$ cat src/rtl/song_sequencer_pkg.sv
// Shared constants, state encoding and song numbers for the song sequencer.
package song_sequencer_pkg;

  localparam int unsigned DEF_SONG_LEN   = 26;
  localparam int unsigned DEF_ADDR_W     = 5;
  localparam int unsigned DEF_NOTE_W     = 4;
  localparam int unsigned DEF_DUR_W      = 26;
  localparam int unsigned DEF_GAP_CYCLES = 5000000;
  localparam int unsigned SONG_W         = 2;

  localparam logic [SONG_W-1:0] SONG_NONE = 2'd0;
  localparam logic [SONG_W-1:0] SONG_1    = 2'd1;
  localparam logic [SONG_W-1:0] SONG_2    = 2'd2;
  localparam logic [SONG_W-1:0] SONG_3    = 2'd3;

  localparam logic [2:0] ST_IDLE  = 3'd0;
  localparam logic [2:0] ST_FETCH = 3'd1;
  localparam logic [2:0] ST_WAIT  = 3'd2;
  localparam logic [2:0] ST_PLAY  = 3'd3;
  localparam logic [2:0] ST_GAP   = 3'd4;
  localparam logic [2:0] ST_DONE  = 3'd5;

  typedef enum logic [2:0] {
    S_IDLE  = ST_IDLE,
    S_FETCH = ST_FETCH,
    S_WAIT  = ST_WAIT,
    S_PLAY  = ST_PLAY,
    S_GAP   = ST_GAP,
    S_DONE  = ST_DONE
  } seq_state_t;

endpackage

$ cat src/rtl/song_sequencer_note_timer.sv
// Loadable down-counter; expire_o is high in the cycle the count reads 1.
module song_sequencer_note_timer
  import song_sequencer_pkg::*;
#(
  parameter int unsigned DUR_W = DEF_DUR_W
) (
  input  logic             clk,
  input  logic             rst,
  input  logic             load_i,
  input  logic [DUR_W-1:0] value_i,
  output logic             expire_o
);

  logic [DUR_W-1:0] count_q, count_d;

  always_comb begin
    count_d = count_q;
    if (load_i) begin
      count_d = value_i;
    end else if (count_q != '0) begin
      count_d = count_q - DUR_W'(1);
    end
  end

  // Expire is registered from the next count so it lines up with count_q == 1.
  always_ff @(posedge clk) begin
    if (rst) begin
      count_q  <= '0;
      expire_o <= 1'b0;
    end else begin
      count_q  <= count_d;
      expire_o <= (count_d == DUR_W'(1));
    end
  end

endmodule

$ cat src/rtl/song_sequencer.sv
// Walks one stored song note by note, holding each for its stored duration plus a silent gap.
// Build option: SONG_SEQ_LOOP_EN repeats the song forever, pulsing done once per pass.
module song_sequencer
  import song_sequencer_pkg::*;
#(
  parameter int unsigned SONG_LEN   = DEF_SONG_LEN,
  parameter int unsigned ADDR_W     = DEF_ADDR_W,
  parameter int unsigned NOTE_W     = DEF_NOTE_W,
  parameter int unsigned DUR_W      = DEF_DUR_W,
  parameter int unsigned GAP_CYCLES = DEF_GAP_CYCLES
) (
  input  logic              clk,
  input  logic              rst,
  input  logic              start_i,
  input  logic              stop_i,
  input  logic [SONG_W-1:0] song_sel_i,
  output logic              mem_isread_o,
  output logic [SONG_W-1:0] mem_songnum_o,
  output logic [ADDR_W-1:0] mem_location_o,
  input  logic [NOTE_W-1:0] mem_note_i,
  input  logic [DUR_W-1:0]  mem_duration_i,
  output logic [NOTE_W-1:0] note_out_o,
  output logic              note_valid_o,
  output logic              playing_o,
  output logic              done_o,
  output logic [ADDR_W-1:0] cur_index_o
);

  localparam logic [ADDR_W-1:0] LAST_IDX = ADDR_W'(SONG_LEN - 1);
  localparam logic [DUR_W-1:0]  GAP_LOAD = DUR_W'(GAP_CYCLES);
  localparam bit                GAP_EN   = (GAP_CYCLES != 0);

  seq_state_t        state_q, state_d;
  logic [ADDR_W-1:0] index_q, index_d;
  logic [SONG_W-1:0] song_q, song_d;
  logic [NOTE_W-1:0] note_q, note_d;
  logic              done_d;
  logic              advance;
  logic              tmr_load;
  logic [DUR_W-1:0]  tmr_load_val;
  logic              tmr_expire;

  song_sequencer_note_timer #(
    .DUR_W (DUR_W)
  ) u_timer (
    .clk      (clk),
    .rst      (rst),
    .load_i   (tmr_load),
    .value_i  (tmr_load_val),
    .expire_o (tmr_expire)
  );

  // Next-state logic; stop is applied last so it overrides every transition.
  always_comb begin
    state_d      = state_q;
    index_d      = index_q;
    song_d       = song_q;
    note_d       = note_q;
    done_d       = 1'b0;
    advance      = 1'b0;
    tmr_load     = 1'b0;
    tmr_load_val = mem_duration_i;

    case (state_q)
      S_IDLE: begin
        if (start_i && (song_sel_i != SONG_NONE)) begin
          song_d  = song_sel_i;
          index_d = '0;
          state_d = S_FETCH;
        end
      end
      S_FETCH: state_d = S_WAIT;
      S_WAIT: begin
        if (mem_duration_i == '0) begin
          advance = 1'b1;
        end else begin
          note_d   = mem_note_i;
          tmr_load = 1'b1;
          state_d  = S_PLAY;
        end
      end
      S_PLAY: begin
        if (tmr_expire) begin
          if (GAP_EN) begin
            tmr_load     = 1'b1;
            tmr_load_val = GAP_LOAD;
            state_d      = S_GAP;
          end else begin
            advance = 1'b1;
          end
        end
      end
      S_GAP: begin
        if (tmr_expire) begin
          advance = 1'b1;
        end
      end
      S_DONE: state_d = S_IDLE;
      default: state_d = S_IDLE;
    endcase

    if (advance) begin
      if (index_q == LAST_IDX) begin
`ifdef SONG_SEQ_LOOP_EN
        index_d = '0;
        state_d = S_FETCH;
        done_d  = 1'b1;
`else
        state_d = S_DONE;
        done_d  = 1'b1;
`endif
      end else begin
        index_d = index_q + ADDR_W'(1);
        state_d = S_FETCH;
      end
    end

    if (stop_i) begin
      state_d  = S_IDLE;
      done_d   = 1'b0;
      tmr_load = 1'b0;
    end
  end

  always_ff @(posedge clk) begin
    if (rst) begin
      state_q      <= S_IDLE;
      index_q      <= '0;
      song_q       <= '0;
      note_q       <= '0;
      mem_isread_o <= 1'b0;
      note_valid_o <= 1'b0;
      playing_o    <= 1'b0;
      done_o       <= 1'b0;
    end else begin
      state_q      <= state_d;
      index_q      <= index_d;
      song_q       <= song_d;
      note_q       <= note_d;
      mem_isread_o <= (state_d == S_FETCH) || (state_d == S_WAIT);
      note_valid_o <= (state_d == S_PLAY);
      playing_o    <= (state_d != S_IDLE) && (state_d != S_DONE);
      done_o       <= done_d;
    end
  end

  assign mem_songnum_o  = song_q;
  assign mem_location_o = index_q;
  assign cur_index_o    = index_q;
  assign note_out_o     = note_q;

endmodule

$ cat config.mk
export PLATFORM = asap7
export DESIGN_NAME = song_sequencer
export DESIGN_NICKNAME = d
export VERILOG_FILES = /design/src/rtl/song_sequencer_pkg.sv /design/src/rtl/song_sequencer_note_timer.sv /design/src/rtl/song_sequencer.sv
export SDC_FILE = /design/constraint.sdc
export NUM_CORES = 1
export LEC_CHECK = 0
export ABC_AREA = 1
export BUFFER_PORTS_ARGS = -buffer_cell BUFx2_ASAP7_75t_R
export CAP_MARGIN = 0
export CORE_UTILIZATION = 54
export CORNER = TC
export CTS_BUF_LIST = BUFx4_ASAP7_75t_R
export DETAILED_ROUTE_END_ITERATION = 8
export PLACE_DENSITY = 0.89
export SKIP_CTS_REPAIR_TIMING = 1
export SYNTH_ARGS = -nofsm -noshare
export SYNTH_HDL_FRONTEND = slang
export SYNTH_SLANG_ARGS = --single-unit
$ cat constraint.sdc
# times in ps, capacitances in fF
create_clock -name clk -period 340 [get_ports clk]
set_input_delay 34 -clock clk [delete_from_list [all_inputs] [get_ports clk]]
set_output_delay 34 -clock clk [all_outputs]
set_load 2 [all_outputs]
# After elaboration in Yosys (flattened, before gate mapping)
# Index checks and enable logic that the tools add are counted.
[op_classes] add_sub_neg=2 multipliers=0 div=0 magnitude_cmp=0 eq_ne=10 shifts=0 muxes=22 n_bitwise=2 n_reduce_logical=11
[op_table] op="$mux 26" count=4
[op_table] op="$eq 26x1->1 const B" count=1
[op_table] op="$logic_not 26->1" count=1
[op_table] op="$reduce_bool 26->1" count=1
[op_table] op="$sub 26x1->26 const B" count=1
[op_table] op="$mux 5" count=4
[op_table] op="$mux 3" count=6
[op_table] op="$pmux 3 s5" count=1
[op_table] op="$eq 3x2->1 const B" count=4
[op_table] op="$eq 3x1->1 const B" count=2
[op_table] op="$add 5x1->5 const B" count=1
[op_table] op="$eq 5x5->1 const B" count=1
[op_table] op="$mux 1" count=5
[op_table] op="$pmux 1 s2" count=2
[op_table] op="$reduce_and 2->1" count=2
[op_table] op="$eq 3x3->1 const B" count=1
[op_table] op="$logic_not 3->1" count=1
[op_table] op="$ne 3x3->1 const B" count=1
[op_table] op="$reduce_bool 3->1" count=1
[op_table] op="$reduce_or 3->1" count=1
[op_table] op="$logic_and 1x1->1" count=2
[op_table] op="$not 1->1" count=2
[op_table] op="$reduce_bool 2->1" count=1
[op_table] op="$logic_or 1x1->1" count=1
[word_totals] register_bits=45 latch_bits=0 mem_bits_rw=0 romBits=0 in_bits=36 output_inout_bits=20 wordCells=57 n_memories=0

# Longest topological paths before layout
[logic_depth] depth_word=8 ltp_mapped=14 depth_no_buf=14

# Modules after synthesis
# A second synthesis with hierarchy kept.
[hier_totals] hier_cells=463 hier_area_um2=53.479
[by_module_without_submodules] mod="song_sequencer_note_timer" instances=1 cells_each=270 area_per_inst_um2=31.449 seq_area_each_um2=7.873
[by_module_without_submodules] mod="song_sequencer" instances=1 cells_each=193 area_per_inst_um2=22.030 seq_area_each_um2=5.249

# Least setup slack after synthesis
# Ideal clock, no wire load.
[synth_timing] kind="flip-flop to flip-flop" startpoint="register u_timer.count_q[0]" endpoint="register u_timer.expire_o" setup_ps=18.8 arrival_time_ps=317.5 required_ps=321.2 slack_ps=3.7 path_stages_with_launch=15 n_path_buf=1 synth_period_minus_slack_ps=336.3 cell_sequence="DFFHQNx1 NAND2x2 NOR2x2 NAND2x2 NOR2x2 NAND2x2 BUFx6f NAND2x1 XOR2x2 OAI21x1 NOR2x1 NAND2x1 NOR2x1 NAND2x1 NOR2x2"
[synth_between] elab_chain_len=4 elab_cells_between_ends=5 cone_classes="add/sub (1); eq/ne (1); mux (2); reduce/logical (1)"
[synth_rtl] element="from (decl)" line_no="song_sequencer_note_timer.sv:14" source="logic [DUR_W-1:0] count_q, count_d;"
[synth_rtl] element="from (signal assigned)" line_no="song_sequencer_note_timer.sv:31" source="count_q <= count_d;"
[synth_rtl] element="$sub 26x1->26 or $reduce_bool 26->1 (tied branches)" line_no="song_sequencer_note_timer.sv:21, song_sequencer_note_timer.sv:20"
[synth_rtl] element="$mux 26 *" line_no="song_sequencer_note_timer.sv:20" source="end else if (count_q != '0) begin"
[synth_rtl] element="$mux 26 *" line_no="song_sequencer_note_timer.sv:18" source="if (load_i) begin"
[synth_rtl] element="$eq 26x1->1 *" line_no="song_sequencer_note_timer.sv:32" source="expire_o <= (count_d == DUR_W'(1));"
[synth_rtl] element="to (signal assigned)" line_no="song_sequencer_note_timer.sv:32"
[synth_rtl] element="to (decl)" line_no="song_sequencer_note_timer.sv:11" source="output logic expire_o"
# Mark *: on every way between the ends. The rest lies on a longest branch, timed or not.
# A chain may end at the register's enable or synchronous reset.

# Worst setup path after layout
[layout_timing] startpoint="register u_timer.count_q[1]" endpoint="register u_timer.expire_o"
# Same word-level chain as after synthesis.

==> flow_summary.ini <==
[run_status]
status = completed

[synthesis]
synth_ff_type = DFFHQNx1
synth_area_um2 = 51.1
synthArstFlopShare_pct = 0
syn_nets = 487
ys_warn_count = 1
synthCells = 451
yosysUniqueCellTypes = 31
syn_area_per_cell_um2 = 0.113
ys_ff_latch = 45
ys_seq_area_share_pct = 25.7

[global_routing]
track_usage_pct = 9.26
grt_pass1_vias = 3623
grt_max_degree = 32
overflow = 0
grt_pass1_wl_um = 1650

[cells_and_area]
utilization_pct = 64.9
syn_to_final_growth_pct = 16.2
fin_area_um2 = 59.3
final_layout_size_suffix_gt1_share_pct = 39.4
num_antenna_cells = 0
final_common_cell = NAND2x1
fin_nets = 561
layout_common_cells = NAND2x1, NOR2x1, BUFx2

[critical_path]
worstSetupPathType = flip-flop to flip-flop
crit_slowest_cell = DFFHQNx1
cp_num_buf_inv = 2
worstRegToRegCells = 15
crit_fanout = 5
worstPathCellList = NAND2x2, NOR2x2, NAND2x2, NOR2x2, BUFx6f, AOI21x1, INVx1, NAND2x1, NAND2x2, NAND2x2, NOR2x1, NAND2x1, NOR2x1, NAND2x2, NOR2x2
path_common_cell = NAND2x2
path_delay_family = simple AND/OR/NAND/NOR gates
cp-end-kind = flip-flop
crit_arrival_ps = 396
rr_startpoint = u_timer.count_q[1]
crit_path_start_kind = flip-flop
cp.depth = 15
timing.reg2reg.setup_slack_ps = 0.4
worstReg2RegEnd = u_timer.expire_o
critPathRequiredTime_ps = 396
slowest_delay_ps = 69

[floorplanning]
fp.dieW_um = 11.7
rows = 35
die_area_um2 = 137
start_util_pct = 55.9
die_h_um = 11.7
coreArea_um2 = 91.3
io_pins = 56

[hold_path]
hold_start = mem_note_i[0]
worstHoldPathCells = 3
min_to = note_out_o[0]
hp-class = input port to flip-flop

[clock_network]
clockBufferDepth = 2
h-tree-depth = 2
cts_tree = done
cts.sinks = 45
cts-root-buf = BUFx4
clock_latency_ps = 59
cts_buffers = 5
cts.clk_slew.worst_paths_ps = 26

[route]
ant_nets = 0
drc_errors = 0
wl_um = 1010
num_vias = 3730
drt-initial-drc-count = 47
via_per_inst = 6.26
wl_per_cell_um = 1.69
dr.pass1.iters = 3

[sta]
slew_headroom_pct = 62.8
post-route-min-period_ps = 340
post-route-period-util_pct = 99.9
fmax_mhz = 2940
fin_skew_ps = 4.80
worst_pin_slew_ps = 119
rsz0062_at_grt = true
hold_violations = 0
setup-violations-final = 0
finalMaxSlewViolations = 0

[placement]
place_congestion = 0.566
postPlaceCellArea_um2 = 57.5
hpwl_um = 836
io_buffers = 55

[flow_run]
drv_cap = 0

[power_and_ir_drop]
leakagePower_uw = 0.0558
power_density_mw_per_mm2 = 19700
ir_drop_mv = 5.36
layout make-up:
cell class,instances,area (um2)
Fill cell,425,32.0
Clock inverter,3,0.204
Inverter,54,2.41
Multi-Input combinational cell,336,34.2
Sequential cell,45,13.1
Tap cell,70,2.04
Timing Repair Buffer,83,6.85
Clock buffer,5,0.510
flip-flops by register name, summed over array words and instances, names as in the netlist:
| register | count |
|---|---|
| state_q | 3 |
| done_o | 1 |
| mem_isread_o | 1 |
| playing_o | 1 |
| u_timer.expire_o | 1 |
| note_valid_o | 1 |
| mem_songnum_o | 2 |
| cur_index_o | 5 |
| note_out_o | 4 |
| u_timer.count_q | 26 |
through the flow:
step	std cells	setup TNS [ps]	power [uW]	worst slack [ps]	hold slack, ps
2_1_floorplan	451	0	940	3.69	48.3
3_3_place_gp	579	-6.47	1030	-6.47	63.5
3_5_place_dp	579	-7.46	1040	-7.46	63.9
4_1_cts	587	-10.9	1120	-10.9	-0.878
5_1_grt	596	-10.4	1210	-10.4	10.2
6_report	596	0	1170	0.394	11.9
routing by layer:
| metal | vias up | track usage (%) | routed length [um] |
|---|---|---|---|
| M3 | 196 | 19.8 | 522 |
| M7 | - | 0 | 0 |
| M1 | 1544 | - | - |
| M2 | 1948 | 19.7 | 356 |
| M6 | 0 | 0 | 0 |
| M5 | 0 | 2.56 | 37 |
| M4 | 42 | 2.73 | 90 |
report_power, final:
part	leakage [uW]	switching (uW)	internal [uW]	total, uW
Sequential	0.00999	30.1	224	254
Clock	0.000801	53.9	30.0	83.9
Combinational	0.0450	466	364	831
Total	0.0558	550	618	1170
cells by family (layout without fill, tap and decap cells):
family                    Yosys count  after routing  share of synthesized area [%]
DFF                                45             45                           25.7
and+or+nand+nor                   256            256                           49.3
buffers and inverters              70            145                           7.57
AOI/OAI and AO/OA                  73             73                           15.2
xor gates and xnor gates            7              7                           2.23
worst reg2reg max path, stage delays in order (launching register included):
cell,delay (ps)
DFFHQNx1,69
NAND2x2,28
NOR2x2,24
NAND2x2,22
NOR2x2,19
BUFx6f,23
AOI21x1,23
INVx1,15
NAND2x1,20
NAND2x2,12
NAND2x2,15
NOR2x1,13
NAND2x1,14
NOR2x1,17
NAND2x2,16
NOR2x2,10
how the worst max path moves through the flow:
stage | start | to | slack (ps)
2_1_floorplan | u_timer.count_q[0] | u_timer.expire_o | 4
3_3_place_gp | u_timer.count_q[10] | u_timer.expire_o | -6
3_5_place_dp | u_timer.count_q[10] | u_timer.expire_o | -7
4_1_cts | u_timer.count_q[10] | u_timer.expire_o | -11
5_1_grt | u_timer.count_q[1] | u_timer.expire_o | -10
6_report | u_timer.count_q[1] | u_timer.expire_o | 0.4
cells in the mapped netlist (11+ instances only):
cell type | number | area [um2]
OAI21x1 | 19 | 2.22
INVx1 | 52 | 2.27
AOI21x1 | 16 | 1.87
NAND2x2 | 22 | 3.21
NOR2x1 | 57 | 4.99
BUFx2 | 11 | 0.802
OA21x2 | 18 | 1.84
NAND2x1 | 82 | 7.17
AO21x1 | 17 | 1.49
AND2x2 | 50 | 4.37
DFFHQNx1 | 45 | 13.1
AND3x1 | 12 | 1.05
No activity file was read; power rests on OpenSTA's default activity.
